==> src/rtl/rv_mem_arbiter_if.sv <==
// rv_mem_arbiter_if: requester and memory-side bus bundle for rv_mem_arbiter.
// The slave modport is the arbiter's view. The master modport is the view of
// the requesters plus the memory.
interface rv_mem_arbiter_if #(
    parameter int NREQ = 3,
    parameter int AW   = 32
);
    logic [NREQ-1:0]      req;
    logic [NREQ*AW-1:0]   req_addr;
    logic [NREQ*32-1:0]   req_wdata;
    logic [NREQ*4-1:0]    req_we;
    logic [NREQ-1:0]      gnt;
    logic [NREQ-1:0]      rvalid;
    logic [31:0]          rdata;
    logic                 mem_en;
    logic [AW-1:0]        mem_addr;
    logic [31:0]          mem_d;
    logic [3:0]           mem_we;
    logic [31:0]          mem_q;

    modport slave (
        input  req, req_addr, req_wdata, req_we, mem_q,
        output gnt, rvalid, rdata, mem_en, mem_addr, mem_d, mem_we
    );

    modport master (
        output req, req_addr, req_wdata, req_we, mem_q,
        input  gnt, rvalid, rdata, mem_en, mem_addr, mem_d, mem_we
    );
endinterface

==> src/rtl/rv_mem_arbiter.sv <==
// rv_mem_arbiter: round-robin arbiter sharing one byte-writable synchronous
// RAM between NREQ requesters. Each owner gets at most MAX_BURST back-to-back
// grants while another port is waiting. Read data returns one cycle after the
// grant, and rvalid is asserted only to the port that issued the read.
// Optional build macro ARB_STATS_EN adds a saturating per-port stall counter
// output, stall_cnt.
module rv_mem_arbiter #(
    parameter int NREQ      = 3,
    parameter int AW        = 32,
    parameter int MAX_BURST = 4
) (
    input  logic                 clk,
    input  logic                 rst,
    rv_mem_arbiter_if.slave      bus
`ifdef ARB_STATS_EN
    ,
    output logic [NREQ*16-1:0]   stall_cnt
`endif
);

    localparam int          IW     = (NREQ > 1) ? $clog2(NREQ) : 1;
    localparam logic [3:0]  MAX_B4 = 4'(MAX_BURST);

    logic [IW-1:0]   last_r;
    logic [3:0]      burst_cnt_r;
    logic [NREQ-1:0] rd_owner_r;

    logic [NREQ-1:0] others_s;
    logic            keep_s;
    logic            found_s;
    logic [IW-1:0]   pick_s;
    logic            any_s;
    logic [IW-1:0]   g_s;
    logic [NREQ-1:0] gnt_s;
    logic [AW-1:0]   addr_g_s;
    logic [AW-1:0]   mem_addr_s;
    logic [31:0]     mem_d_s;
    logic [3:0]      mem_we_s;
    logic [3:0]      burst_inc_s;

    // One-hot decode of a port index
    function automatic logic [NREQ-1:0] onehot(input logic [IW-1:0] idx);
        logic [NREQ-1:0] v;
        v      = {NREQ{1'b0}};
        v[idx] = 1'b1;
        return v;
    endfunction

    // Arbitration decision and memory-side mux for the current cycle.
    // A zero burst_cnt means the previous cycle had no grant, so the ownership
    // chain is broken and rotation resumes after last. This is why port 0 wins
    // first out of reset.
    always_comb begin
        int unsigned idx_v;
        logic        hit_v;
        others_s = bus.req & ~onehot(last_r);
        keep_s   = bus.req[last_r] && (burst_cnt_r != 4'd0) &&
                   ((burst_cnt_r < MAX_B4) || (others_s == {NREQ{1'b0}}));
        found_s  = 1'b0;
        pick_s   = last_r;
        for (int k = 1; k <= NREQ; k++) begin
            idx_v   = (int'(last_r) + k) % NREQ;
            hit_v   = !found_s && bus.req[idx_v];
            pick_s  = hit_v ? IW'(idx_v) : pick_s;
            found_s = found_s | hit_v;
        end

        if (keep_s) begin
            any_s = 1'b1;
            g_s   = last_r;
        end else if (found_s) begin
            any_s = 1'b1;
            g_s   = pick_s;
        end else begin
            any_s = 1'b0;
            g_s   = last_r;
        end

        addr_g_s = bus.req_addr[int'(g_s)*AW +: AW];
        if (any_s) begin
            gnt_s      = onehot(g_s);
            mem_addr_s = {addr_g_s[AW-1:2], 2'b00};
            mem_d_s    = bus.req_wdata[int'(g_s)*32 +: 32];
            mem_we_s   = bus.req_we[int'(g_s)*4 +: 4];
        end else begin
            gnt_s      = {NREQ{1'b0}};
            mem_addr_s = {AW{1'b0}};
            mem_d_s    = 32'h0000_0000;
            mem_we_s   = 4'b0000;
        end

        burst_inc_s = (burst_cnt_r >= MAX_B4) ? MAX_B4 : (burst_cnt_r + 4'd1);
    end

    // Arbitration history and read-return ownership
    always_ff @(posedge clk or posedge rst) begin
        if (rst) begin
            last_r      <= IW'(NREQ - 1);
            burst_cnt_r <= 4'd0;
            rd_owner_r  <= {NREQ{1'b0}};
        end else begin
            if (any_s) begin
                last_r      <= g_s;
                burst_cnt_r <= (g_s == last_r) ? burst_inc_s : 4'd1;
            end else begin
                last_r      <= last_r;
                burst_cnt_r <= 4'd0;
            end
            rd_owner_r <= (mem_we_s == 4'b0000) ? gnt_s : {NREQ{1'b0}};
        end
    end

    assign bus.gnt      = gnt_s;
    assign bus.rvalid   = rd_owner_r;
    assign bus.rdata    = bus.mem_q;
    assign bus.mem_en   = any_s;
    assign bus.mem_addr = mem_addr_s;
    assign bus.mem_d    = mem_d_s;
    assign bus.mem_we   = mem_we_s;

`ifdef ARB_STATS_EN
    for (genvar gi = 0; gi < NREQ; gi++) begin : g_stall
        logic [15:0] cnt_r;

        // Count cycles this port waits with a pending request; saturates
        always_ff @(posedge clk or posedge rst) begin
            if (rst) begin
                cnt_r <= 16'h0000;
            end else if (bus.req[gi] && !gnt_s[gi] && (cnt_r != 16'hFFFF)) begin
                cnt_r <= cnt_r + 16'd1;
            end else begin
                cnt_r <= cnt_r;
            end
        end

        assign stall_cnt[gi*16 +: 16] = cnt_r;
    end
`endif

endmodule

==> src/flat_wrapper.sv <==
// flat-port wrapper written by rule: the top's interface ports become plain ports
module rv_mem_arbiter_flat 
#(
    parameter int NREQ      = 3,
    parameter int AW        = 32,
    parameter int MAX_BURST = 4
)
  (clk, rst, bus_req, bus_req_addr, bus_req_wdata, bus_req_we, bus_mem_q, bus_gnt, bus_rvalid, bus_rdata, bus_mem_en, bus_mem_addr, bus_mem_d, bus_mem_we);
  rv_mem_arbiter_if #(.NREQ(NREQ), .AW(AW)) bus_i ();
  input  logic clk;
  input  logic rst;
  input wire logic [$bits(bus_i.req)-1:0] bus_req;
  input wire logic [$bits(bus_i.req_addr)-1:0] bus_req_addr;
  input wire logic [$bits(bus_i.req_wdata)-1:0] bus_req_wdata;
  input wire logic [$bits(bus_i.req_we)-1:0] bus_req_we;
  input wire logic [$bits(bus_i.mem_q)-1:0] bus_mem_q;
  output wire logic [$bits(bus_i.gnt)-1:0] bus_gnt;
  output wire logic [$bits(bus_i.rvalid)-1:0] bus_rvalid;
  output wire logic [$bits(bus_i.rdata)-1:0] bus_rdata;
  output wire logic [$bits(bus_i.mem_en)-1:0] bus_mem_en;
  output wire logic [$bits(bus_i.mem_addr)-1:0] bus_mem_addr;
  output wire logic [$bits(bus_i.mem_d)-1:0] bus_mem_d;
  output wire logic [$bits(bus_i.mem_we)-1:0] bus_mem_we;
  assign bus_i.req = bus_req;
  assign bus_i.req_addr = bus_req_addr;
  assign bus_i.req_wdata = bus_req_wdata;
  assign bus_i.req_we = bus_req_we;
  assign bus_i.mem_q = bus_mem_q;
  assign bus_gnt = bus_i.gnt;
  assign bus_rvalid = bus_i.rvalid;
  assign bus_rdata = bus_i.rdata;
  assign bus_mem_en = bus_i.mem_en;
  assign bus_mem_addr = bus_i.mem_addr;
  assign bus_mem_d = bus_i.mem_d;
  assign bus_mem_we = bus_i.mem_we;
  rv_mem_arbiter #(.NREQ(NREQ), .AW(AW), .MAX_BURST(MAX_BURST)) u_core (.clk(clk), .rst(rst), .bus(bus_i));
endmodule
==> config.mk <==
export PLATFORM = asap7
export DESIGN_NAME = rv_mem_arbiter_flat
export DESIGN_NICKNAME = d
export VERILOG_FILES = /design/src/rtl/rv_mem_arbiter_if.sv /design/src/rtl/rv_mem_arbiter.sv /design/src/flat_wrapper.sv
export SDC_FILE = /design/constraint.sdc
export NUM_CORES = 1
export LEC_CHECK = 0
export BUFFER_PORTS_ARGS = -buffer_cell BUFx2_ASAP7_75t_R
export CORE_UTILIZATION = 37
export CORNER = TC
export CTS_CLUSTER_SIZE = 24
export DETAILED_ROUTE_END_ITERATION = 10
export PLACE_DENSITY = 0.83
export SYNTH_ARGS = -nofsm -noshare
export SYNTH_HDL_FRONTEND = slang
export SYNTH_SLANG_ARGS = --single-unit
==> constraint.sdc <==
# times in ps, capacitances in fF
create_clock -name clk -period 530 [get_ports clk]
set_input_delay 106 -clock clk [delete_from_list [all_inputs] [get_ports clk]]
set_output_delay 106 -clock clk [all_outputs]
set_load 2 [all_outputs]
== Word-level counts from Yosys, hierarchy flattened ==
Index checks and enable logic that the tools add are counted.

* $add $sub $neg: 4
* Magnitude comparators: 9
* Multiplexer cells: 27
* Divide/modulo/power cells: 3
* Shifts and indexed selects: 3
* Equality and inequality tests: 1
* Reduce and logical (&&, ||, !) cells: 12
* Bitwise gates (word level): 4

{| class="wikitable"
|+ Operators by type and width
! cell !! count
|-
| $shiftx A96 B8 Y32 || 2
|-
| $lt A32 B3 Y1 const B || 3
|-
| $mod A32 B3 Y32 const B || 3
|-
| $mux W32 || 2
|-
| $mux W4 || 4
|-
| $shiftx A12 B5 Y4 || 1
|-
| $mux W2 || 5
|-
| $bmux W1 S2 || 4
|-
| $mux W1 || 8
|-
| $add A2 B2 Y3 const B || 2
|-
| $logic_and A1 B1 Y1 || 6
|-
| $lt A2 B3 Y1 const B || 2
|-
| $mux W3 || 2
|-
| $add A4 B1 Y4 const B || 1
|-
| $demux W1 S2 || 2
|-
| $ge A2 B1 Y1 const B || 2
|-
| $ge A4 B3 Y1 const B || 1
|-
| $logic_not A4 Y1 || 1
|-
| $lt A4 B3 Y1 const B || 1
|-
| $reduce_bool A4 Y1 || 1
|-
| $add A2 B1 Y3 const B || 1
|-
| $and A3 B3 Y3 || 1
|-
| $logic_not A3 Y1 || 1
|-
| $not A3 Y3 || 1
|-
| 4 further kinds || 6
|}

* Bits of input ports: 241
* Register bits: 9

== Longest topological paths before layout ==
Gate-level depths: netlist of the first run.

* Depth after elaboration: 18
* Depth in mapped cells: 11
* Depth with buffers taken out: 8

== Worst setup path before layout of the first run ==
OpenSTA, ideal clock, no wires.

* Path kind: input to output
* Start: input port bus_req[1]
* End: output port bus_mem_d[22]
* Arrival time: 381.6 ps
* Buffers on the path: 3
* Cell stages on the path: 11
* Data required time: 424.0 ps
* Path slack: 42.4 ps
* Cells stage by stage: BUFx6f -> OR3x2 -> OA21x2 -> AND3x2 -> OR3x2 -> AO21x2 -> BUFx12f -> CKINVDCx16 -> BUFx12f -> AO32x1 -> OA21x2

* Cells in the longest elaborated chain, start to end: 12
* Elaborated cells between the ends (all ways): 28
* Classes of those cells: shift (1); mux (16); bitwise (3); reduce/logical (8)

{| class="wikitable"
|+ RTL lines
! what !! line !! source
|-
| start, declared || flat_wrapper.sv:12 || <nowiki>input wire logic [$bits(bus_i.req)-1:0] bus_req;</nowiki>
|-
| $bmux W1 S2 || rv_mem_arbiter.sv:63 || <nowiki>hit_v = !found_s && bus.req[idx_v];</nowiki>
|-
| $mux W1 (implied by the code) || rv_mem_arbiter.sv:63 ||
|-
| $logic_not A1 Y1 || rv_mem_arbiter.sv:63 ||
|-
| $logic_and A1 B1 Y1 || rv_mem_arbiter.sv:63 ||
|-
| $or A1 B1 Y1 || rv_mem_arbiter.sv:65 || <nowiki>found_s = found_s | hit_v;</nowiki>
|-
| $logic_not A1 Y1 || rv_mem_arbiter.sv:63 ||
|-
| $logic_and A1 B1 Y1 || rv_mem_arbiter.sv:63 ||
|-
| $mux W2 or $or A1 B1 Y1 (tied branches) || rv_mem_arbiter.sv:64, rv_mem_arbiter.sv:65 ||
|-
| $mux W2 || rv_mem_arbiter.sv:71 || <nowiki>end else if (found_s) begin</nowiki>
|-
| $mux W2 || rv_mem_arbiter.sv:68 || <nowiki>if (keep_s) begin</nowiki>
|-
| $shiftx A96 B8 Y32 || rv_mem_arbiter.sv:83 || <nowiki>mem_d_s = bus.req_wdata[int'(g_s)*32 +: 32];</nowiki>
|-
| $mux W32 * || rv_mem_arbiter.sv:80 || <nowiki>if (any_s) begin</nowiki>
|-
| end, declared || flat_wrapper.sv:22 || <nowiki>output wire logic [$bits(bus_i.mem_d)-1:0] bus_mem_d;</nowiki>
|}

Every way passes the cells marked *; elsewhere a longest branch is shown, timed or not. The select of a mux whose other input is x is not followed.

== Worst setup path in the final report of the first run ==
* Start: input port bus_req[0]
* End: output port bus_mem_d[22]

Same word-level chain as after synthesis.

==> results of run 1 <==
[Yosys cell counts, types with 4 or more instances]
library cell and number:
AND3x1 73, OA21x2 68, BUFx2 63, AO32x1 62
AO21x1 15, AND2x2 12, INVx1 11, BUFx3 8
DFFASRHQNx1 8, BUFx12f 7, AND4x1 6, AO221x1 4
AOI22x1 4
[cell type report]
type | count | area (sq um) | area share (%)
timing repair inverter | 1 | 0.117 | 0.200
tie | 10 | 0.437 | 0.752
tap | 76 | 2.22 | 3.81
inverter | 13 | 0.977 | 1.68
multi-input combinational | 272 | 28.2 | 48.5
timing repair buffer | 301 | 23.0 | 39.5
sequential | 8 | 3.03 | 5.21
clock buffer | 3 | 0.219 | 0.376
[worst reg2reg max path: stages (launching register included)]
cell	delay, ps
DFFASRHQNx1	78
NAND3x1	52
AND3x1	53
NAND2x2	21
BUFx4f	45
AO221x1	52
AOI22x1	25
AND3x1	29
[metal layers]
metal / wire length (um) / vias up / part of all wire, %
M7: 0 / - / 0
M6: 7 / 0 / 0.45
M4: 253 / 201 / 16
M1: - / 1890 / -
M3: 680 / 579 / 44
M2: 449 / 2464 / 29
M5: 171 / 16 / 11
[layout by cell type, fill, tap and decap left out, types with 2 or more instances in the layout]
master and instances:
AO221x1 4, BUFx2 278, OA21x2 68, INVx1 11
NAND2x2 2, OAI21x1 2, NAND2x1 2, TIELOx1 2
TIEHIx1 8, BUFx3 16, AO32x1 62, AO21x1 15
OR2x2 2, DFFASRHQNx1 8, AND3x1 73, AOI22x1 4
OA33x2 2, BUFx6f 8, AND4x1 6, NAND3x1 2
AND2x2 12, OR3x2 2, AND3x2 2, OR3x1 2
[cell families after synthesis]
logic type | share of synthesized area [%]
buffers and inverters | 21.1
xor gates and xnor gates | 0.404
adders and majority gates | 0.330
DFF | 7.63
and+or+nand+nor | 25.0
other | 0.220
AOI/OAI and AO/OA | 45.3
[repair_timing]
| action | in CTS | in global routing |
|---|---|---|
| setup buffers | 0 | 5 |
| setup endpoints to repair | 0 | 66 |
| resized for setup | 0 | 8 |
[sequential cells by signal, summed over array words and instances, names as in the netlist]
signal	count
u_core.burst_cnt_r	3
u_core.bus.rvalid	3
u_core.last_r	2
[path summary, 6_finish.rpt]
path	start	end	slack, ps
min	u_core.burst_cnt_r[2]	u_core.burst_cnt_r[1]	75
min in group asynchronous	rst	u_core.last_r[0]	83
max reg2reg	u_core.burst_cnt_r[0]	u_core.bus.rvalid[0]	158
max	bus_req[0]	bus_mem_d[22]	-0.1
max in group asynchronous	rst	u_core.last_r[1]	406
min reg2reg	u_core.burst_cnt_r[2]	u_core.burst_cnt_r[1]	75
[through the flow]
stage               instance area [sq um]  util [%]  TNS [ps]  setup slack [ps]  hold slack (ps)
global placement                     57.1      53.9         0              4.06             75.0
finish                               58.2      55.0    -0.104            -0.104             75.4
detailed placement                   57.1      53.9         0              2.03             75.8
CTS                                  57.3      54.1         0              1.41             75.6
floorplan                            40.1         -         0              42.4             71.8
global route                         58.2      55.0         0             0.665             79.0
==> results_dict.tcl, run 1 <==
set metrics [dict create \
    outcome "finished with violations" \
    violations "setup timing" \
    clk_latency_ps 37 \
    drive_gt1_share_pct 66.6 \
    path_buf_inv 4 \
    finalCriticalPeriod_ps 530 \
    synth.avg_cell_area_sq_um 0.106 \
    drc 0 \
    setup_ws_ps -0.104 \
    portBuffers 275 \
    num_vias 5150 \
    synth_top_area_share_pct 18.2 \
    yosys.cell_types.count 37 \
    crit_type "in -> out" \
    tightest_slew_ps 126 \
    post-route-period-util_pct 100 \
    crit_slowest_cell "OR3x2" \
    avgRoutedWirePerCell_um 2.28 \
    grt_max_degree 68 \
    num_rows 38 \
    synthTopCellsByArea "AO32x1 18%, OA21x2 17%, AND3x1 16%, BUFx2 12%, DFFASRHQNx1 7.6%" \
    seq_area_frac_synth_pct 7.63 \
    m2_usage_pct 23.4 \
    synthToLayoutAreaGrowth_pct 46.5 \
    crit_cells 10 \
    cp_top_family "compound AO/OA/AOI/OAI gates" \
    maxCapViolCount 0 \
    setup_viol 1 \
    reg2reg_depth 7 \
    drtIter0Drc 110 \
    die_y_um 12.4 \
    die_w_um 12.4 \
    cts_num_sinks 8 \
    cp-end-kind "output pin" \
    die_area_sq_um 153 \
    final_cells 684 \
    ant_nets 0 \
    htreeDepth 1 \
    first_pass_iters 4 \
    io_pins 348 \
    synth_cells 375 \
    fin_nets 851 \
    synth.largest_area_cell "AO32x1" \
    critPathArrivalTime_ps 424 \
    tritoncts "done" \
    max_freq_mhz 1890 \
    syn_area_sq_um 39.7 \
    ys_warn_count 1 \
    worstHoldPathType "reg -> reg" \
    slowest_delay_ps 40 \
    slew-limit-headroom_pct 60.5 \
    skew_ps 1.68 \
    worstPathRequired_ps 424 \
    viasPerCell 7.53 \
    globalplace.congestion 0.565 \
    fillCellCount 598 \
    dp_cells 675 \
    synth-main-ff-cell "DFFASRHQNx1" \
    worstHoldPathCells 1 \
    clkTransAtPathRegs_ps 15 \
    rsz0062_at_grt "false" \
    async_flop_share_pct 100 \
    clock_path_buffers 2 \
    slew_viol_final 0 \
    grt_overflow 0 \
    hold_viol 0 \
    ctsHoldBuffers 0 \
    totalWireLength_um 1560 \
    start_util_pct 37.5 \
    grt_pass1_wl_um 2290 \
    ys_seq_elements 8 \
    use_m3_pct 21.7 \
    dpl.hpwl_um 1260 \
    critPathLaunchType "input pin" \
    cp_cell_sequence "BUFx2 -> OR3x2 -> OA21x2 -> NAND3x1 -> BUFx6f -> AO31x2 -> BUFx12f -> AO32x1 -> OA21x2 -> BUFx2" \
    clock-root-buffer "BUFx2" \
    busiest_layer "M2" \
    coreArea_sq_um 106 \
    cp_max_fo 67 \
    m4_usage_pct 3.63 \
    n_antenna_cell 0 \
    grt_pass1_vias 4840 \
    numCtsBuffers 3 \
    grt_usage_pct 11.2 \
]
Power of run 1 is left out: the tool's default activity adds up to more than one toggle a clock period on the data nets, which glitch-free logic cannot reach.
==> run 2, diff against run 1 <==
--- a/config.mk
+++ b/config.mk
@@ -5,12 +5,13 @@
 export SDC_FILE = /design/constraint.sdc
 export NUM_CORES = 1
 export LEC_CHECK = 0
-export BUFFER_PORTS_ARGS = -buffer_cell BUFx2_ASAP7_75t_R
+export BUFFER_PORTS_ARGS = -buffer_cell BUFx4_ASAP7_75t_R
 export CORE_UTILIZATION = 37
 export CORNER = TC
 export CTS_CLUSTER_SIZE = 24
 export DETAILED_ROUTE_END_ITERATION = 10
 export PLACE_DENSITY = 0.83
+export SLEW_MARGIN = 5
 export SYNTH_ARGS = -nofsm -noshare
 export SYNTH_HDL_FRONTEND = slang
 export SYNTH_SLANG_ARGS = --single-unit
==> run 2 against run 1 <==
The flow now finishes without violations. First-iteration DRC count increased by 7.3%. Cell area increased by 15%. Routed wire length increased by 6.6%. Hold slack improved by 1.2 ps. Die area unchanged. Sequential share of layout area decreased by 0.66 points. Utilization increased by 8.0 points. Highest routed layer unchanged.
==> results_dict.tcl, run 2 (synthesized netlist as in run 1, its figures left out) <==
set metrics [dict create \
    slowest_delay_ps 37 \
    first_pass_iters 4 \
    coreArea_sq_um 106 \
    drive_gt1_share_pct 66.9 \
    drc 0 \
    clock-root-buffer "BUFx2" \
    worstPathRequired_ps 424 \
    viasPerCell 7.46 \
    portBuffers 275 \
    r2r_end "u_core.bus.rvalid[1]" \
    clkTransAtPathRegs_ps 15 \
    tritoncts "done" \
    ctsHoldBuffers 0 \
    grt_pass1_vias 4797 \
    hold_end "u_core.burst_cnt_r[1]" \
    io_pins 348 \
    totalWireLength_um 1670 \
    crit_slowest_cell "OR3x2" \
    timing.rr.start "u_core.last_r[1]" \
    mostFrequentLayoutCells "274 x BUFx4, 73 x AND3x1, 68 x OA21x2" \
    cts_num_sinks 8 \
    start_util_pct 37.5 \
    finalCriticalPeriod_ps 526 \
    cp-end-kind "output pin" \
    avgRoutedWirePerCell_um 2.42 \
    ant_nets 0 \
    worstHoldPathCells 1 \
    die_area_sq_um 153 \
    htreeDepth 1 \
    clock_path_buffers 2 \
    reg2reg_depth 11 \
    maxCapViolCount 0 \
    die_y_um 12.4 \
    path_buf_inv 4 \
    numCtsBuffers 3 \
    die_w_um 12.4 \
    dpl.hpwl_um 1300 \
    worstHoldPathType "reg -> reg" \
    cp_max_fo 32 \
    setup_viol 0 \
    clk_latency_ps 38 \
    drtIter0Drc 118 \
    num_vias 5126 \
    outcome "finished, final reports clean" \
    cp_top_family "compound AO/OA/AOI/OAI gates" \
    tightest_slew_ps 135 \
    grt_usage_pct 11.9 \
    final_common_cell "BUFx4" \
    post-route-period-util_pct 99.3 \
    synthToLayoutAreaGrowth_pct 67.8 \
    globalplace.congestion 0.553 \
    max_freq_mhz 1900 \
    num_rows 38 \
    hold_viol 0 \
    cp_cell_sequence "BUFx4 -> OR3x2 -> OA21x2 -> AND3x2 -> OR3x2 -> AO21x2 -> BUFx6f -> CKINVDCx8 -> AO32x1 -> OA21x2 -> BUFx4" \
    slew-limit-headroom_pct 57.7 \
    slew_viol_final 0 \
    fin_nets 854 \
    n_antenna_cell 0 \
    grt_overflow 0 \
    reg2reg_setup_slack_ps 122 \
    hp-start "u_core.burst_cnt_r[2]" \
    crit_type "in -> out" \
    critPathArrivalTime_ps 420 \
    fin_setup_tns_ps 0 \
    skew_ps 2.31 \
    critPathLaunchType "input pin" \
    dpl_cell_area_sq_um 65.2 \
    final_area_sq_um 66.7 \
    grt_pass1_wl_um 2380 \
    grt_max_degree 68 \
    fillCellCount 612 \
]
[run 2: cell types whose count changed in the layout (fill, tap and decap cells not counted), sizes merged]
cell and change:
CKINVDC +1, BUF +3, INV -1
[run 2: per-layer routing]
metal  wire length (um)  track usage (%)  vias up
M3                  736             22.8      523
M4                  251             4.26      214
M5                  167             6.40       16
M1                    -                -     1896
M6                    7            0.666        0
M7                    0                0        -
M2                  502             24.9     2477
[run 2: worst max-delay path by stage]
stage	from	end	slack (ps)	depth (start not counted)
after floorplan	bus_req[1]	bus_mem_d[22]	42	11
after detailed placement	bus_req[0]	bus_mem_we[0]	3	10
after global routing	bus_req[1]	bus_mem_d[21]	-3	11
after global placement	bus_req[0]	bus_mem_addr[13]	7	10
after CTS	bus_req[0]	bus_mem_we[0]	3	10
final	bus_req[1]	bus_mem_d[12]	4	11
[run 2: timing repair]
item | CTS | global route
pin swaps | 0 | 5
endpoints found under the setup margin | 66 | 66
setup buffers | 2 | 6
cloned | 0 | 1
endpoints found under the hold margin | 0 | 0
resized for setup | 0 | 7
[run 2: area by class of cell]
class,count,area [sq um],area share (%)
tap,76,2.22,3.32
clock buffer,3,0.219,0.328
timing repair inverter,1,0.321,0.481
sequential,8,3.03,4.55
inverter,13,0.991,1.49
timing repair buffer,304,31.2,46.9
tie,10,0.437,0.656
multi-input combinational,272,28.2,42.3
[run 2: per-stage QoR]
| stage | hold slack, ps | std cells | setup WS (ps) | utilization (%) |
|---|---|---|---|---|
| 4_1_cts | 76.8 | 680 | 2.89 | 62.0 |
| 5_1_grt | 78.8 | 687 | -3.49 | 63.0 |
| 2_1_floorplan | 71.8 | 383 | 42.4 | - |
| 6_report | 76.6 | 687 | 3.70 | 63.0 |
| 3_3_place_gp | 75.1 | 675 | 6.92 | 61.6 |
| 3_5_place_dp | 76.6 | 675 | 3.10 | 61.6 |
Power of run 2 is left out for the same reason.
==> run 3, diff against run 2 <==
==> constraint.sdc (replaced) <==
# times in ps, capacitances in fF
create_clock -name clk -period 510 [get_ports clk]
set_input_delay 102 -clock clk [delete_from_list [all_inputs] [get_ports clk]]
set_output_delay 102 -clock clk [all_outputs]
set_load 2 [all_outputs]
==> run 3 against run 2 <==
Flip-flop and latch count unchanged. Sequential share of layout area down 0.21 points. Critical endpoint is now bus_mem_d[10]. Non-clock buffer count up 18. Hold slack worse by 0.22 ps. Routed wire length up 5.2%.
==> results_dict.tcl, run 3 (synthesized netlist as in run 1, its figures left out) <==
set metrics [dict create \
    wl_m3_um 781 \
    setup_viol 0 \
    io_pins 348 \
    grt_usage_pct 12.5 \
    hold_viol 0 \
    grt_pass1_wl_um 2500 \
    worstHoldPathCells 1 \
    clk_latency_ps 37 \
    die_w_um 12.4 \
    avgRoutedWirePerCell_um 2.48 \
    hold_end "u_core.burst_cnt_r[1]" \
    reg2reg_setup_slack_ps 133 \
    synthToLayoutAreaGrowth_pct 75.7 \
    rsz0062_at_grt "true" \
    worstHoldPathType "reg -> reg" \
    grt_pass1_vias 4935 \
    drc 0 \
    drive_gt1_share_pct 68.1 \
    hp-start "u_core.burst_cnt_r[2]" \
    clock_path_buffers 2 \
    critPathLaunch "bus_req[1]" \
    start_util_pct 37.5 \
    coreArea_sq_um 106 \
    seq_area_sq_um 3.03 \
    m4WireLength_um 279 \
    globalplace.congestion 0.558 \
    critPathLaunchType "input pin" \
    finalCriticalPeriod_ps 509 \
    num_vias 5241 \
    post-route-period-util_pct 99.8 \
    htreeDepth 1 \
    fin_nets 874 \
    slew_viol_final 0 \
    reg2reg_depth 10 \
    totalWireLength_um 1750 \
    slew-limit-headroom_pct 44.3 \
    maxCapViolCount 0 \
    portBuffers 275 \
    worstPathRequired_ps 408 \
    r2r_end "u_core.bus.rvalid[2]" \
    tightest_slew_ps 178 \
    dpl.hpwl_um 1340 \
    skew_ps 2.14 \
    ctsHoldBuffers 0 \
    mostFrequentLayoutCells "272 x BUFx4, 73 x AND3x1, 68 x OA21x2" \
    num_rows 38 \
    max_freq_mhz 1960 \
    first_pass_iters 4 \
    wl_m2_um 520 \
    grt_max_degree 71 \
    clkTransAtPathRegs_ps 15 \
    cts_num_sinks 8 \
    die_area_sq_um 153 \
    cp_max_fo 11 \
    fillCellCount 607 \
    outcome "finished, final reports clean" \
    final_common_cell "BUFx4" \
    n_antenna_cell 0 \
    fin_setup_tns_ps 0 \
    crit_type "in -> out" \
    tritoncts "done" \
    grt_overflow 0 \
    timing.rr.start "u_core.last_r[1]" \
    ant_nets 0 \
    cp-end-kind "output pin" \
    drtIter0Drc 121 \
    critPathArrivalTime_ps 407 \
    numCtsBuffers 3 \
    die_y_um 12.4 \
    multiInputGateArea_sq_um 28.2 \
    routed.top_layer "M6" \
    viasPerCell 7.41 \
    clock-root-buffer "BUFx2" \
]
[run 3: changes by cell type in the layout (fill, tap and decap cells not counted), sizes merged]
cell,before,now
INV,12,15
CKINVDC,2,1
BUF,307,325
[run 3: critical path, cell delays in order]
cell and delay (ps):
BUFx4 25, OR3x2 37, OA21x2 28, AND3x2 21, OR3x2 35, AO21x2 31
BUFx6f 27, BUFx12f 22, AND3x1 20, OA21x2 25, BUFx4 28
[run 3: worst max-delay path by stage]
stage,depth (start not counted),slack (ps),endpoint
final,11,0.8,bus_mem_d[10]
after global routing,11,-4,bus_mem_d[31]
after CTS,12,-0.08,bus_mem_addr[31]
after detailed placement,10,-13,bus_mem_d[22]
after global placement,10,-9,bus_mem_addr[14]
after floorplan,11,30,bus_mem_d[22]
[run 3: metrics by stage]
| step | cell area (sq um) | setup slack [ps] | std cells | hold WS (ps) | utilization [%] |
|---|---|---|---|---|---|
| after global routing | 69.8 | -3.62 | 707 | 78.8 | 66.0 |
| after detailed placement | 66.3 | -13.1 | 688 | 75.9 | 62.7 |
| after CTS | 67.2 | -0.0847 | 696 | 75.8 | 63.5 |
| after floorplan | 40.1 | 30.4 | 383 | 71.8 | - |
| final | 69.8 | 0.788 | 707 | 76.4 | 66.0 |
| after global placement | 66.3 | -8.52 | 688 | 74.8 | 62.7 |
[run 3: layout make-up]
| cell class | instances | share of cell area [%] |
|---|---|---|
| Clock buffer | 3 | 0.313 |
| Inverter | 13 | 1.42 |
| Multi-Input combinational cell | 272 | 40.4 |
| Sequential cell | 8 | 4.34 |
| Tap cell | 76 | 3.17 |
| Tie cell | 10 | 0.626 |
| Timing Repair Buffer | 322 | 49.1 |
| Timing Repair inverter | 3 | 0.585 |
[run 3: metal layers]
layer	global-route usage [%]	vias up
M3	24.3	567
M6	0.666	0
M1	-	1936
M2	26.1	2518
M7	0	-
M5	5.85	16
M4	4.71	204
[run 3: what timing repair did]
action,CTS,global route
pin swaps,1,13
cloned,1,6
setup buffers,4,5
setup endpoints to repair,67,66
resized for setup,2,37
hold endpoints to repair,0,0
Power of run 3 is left out for the same reason.
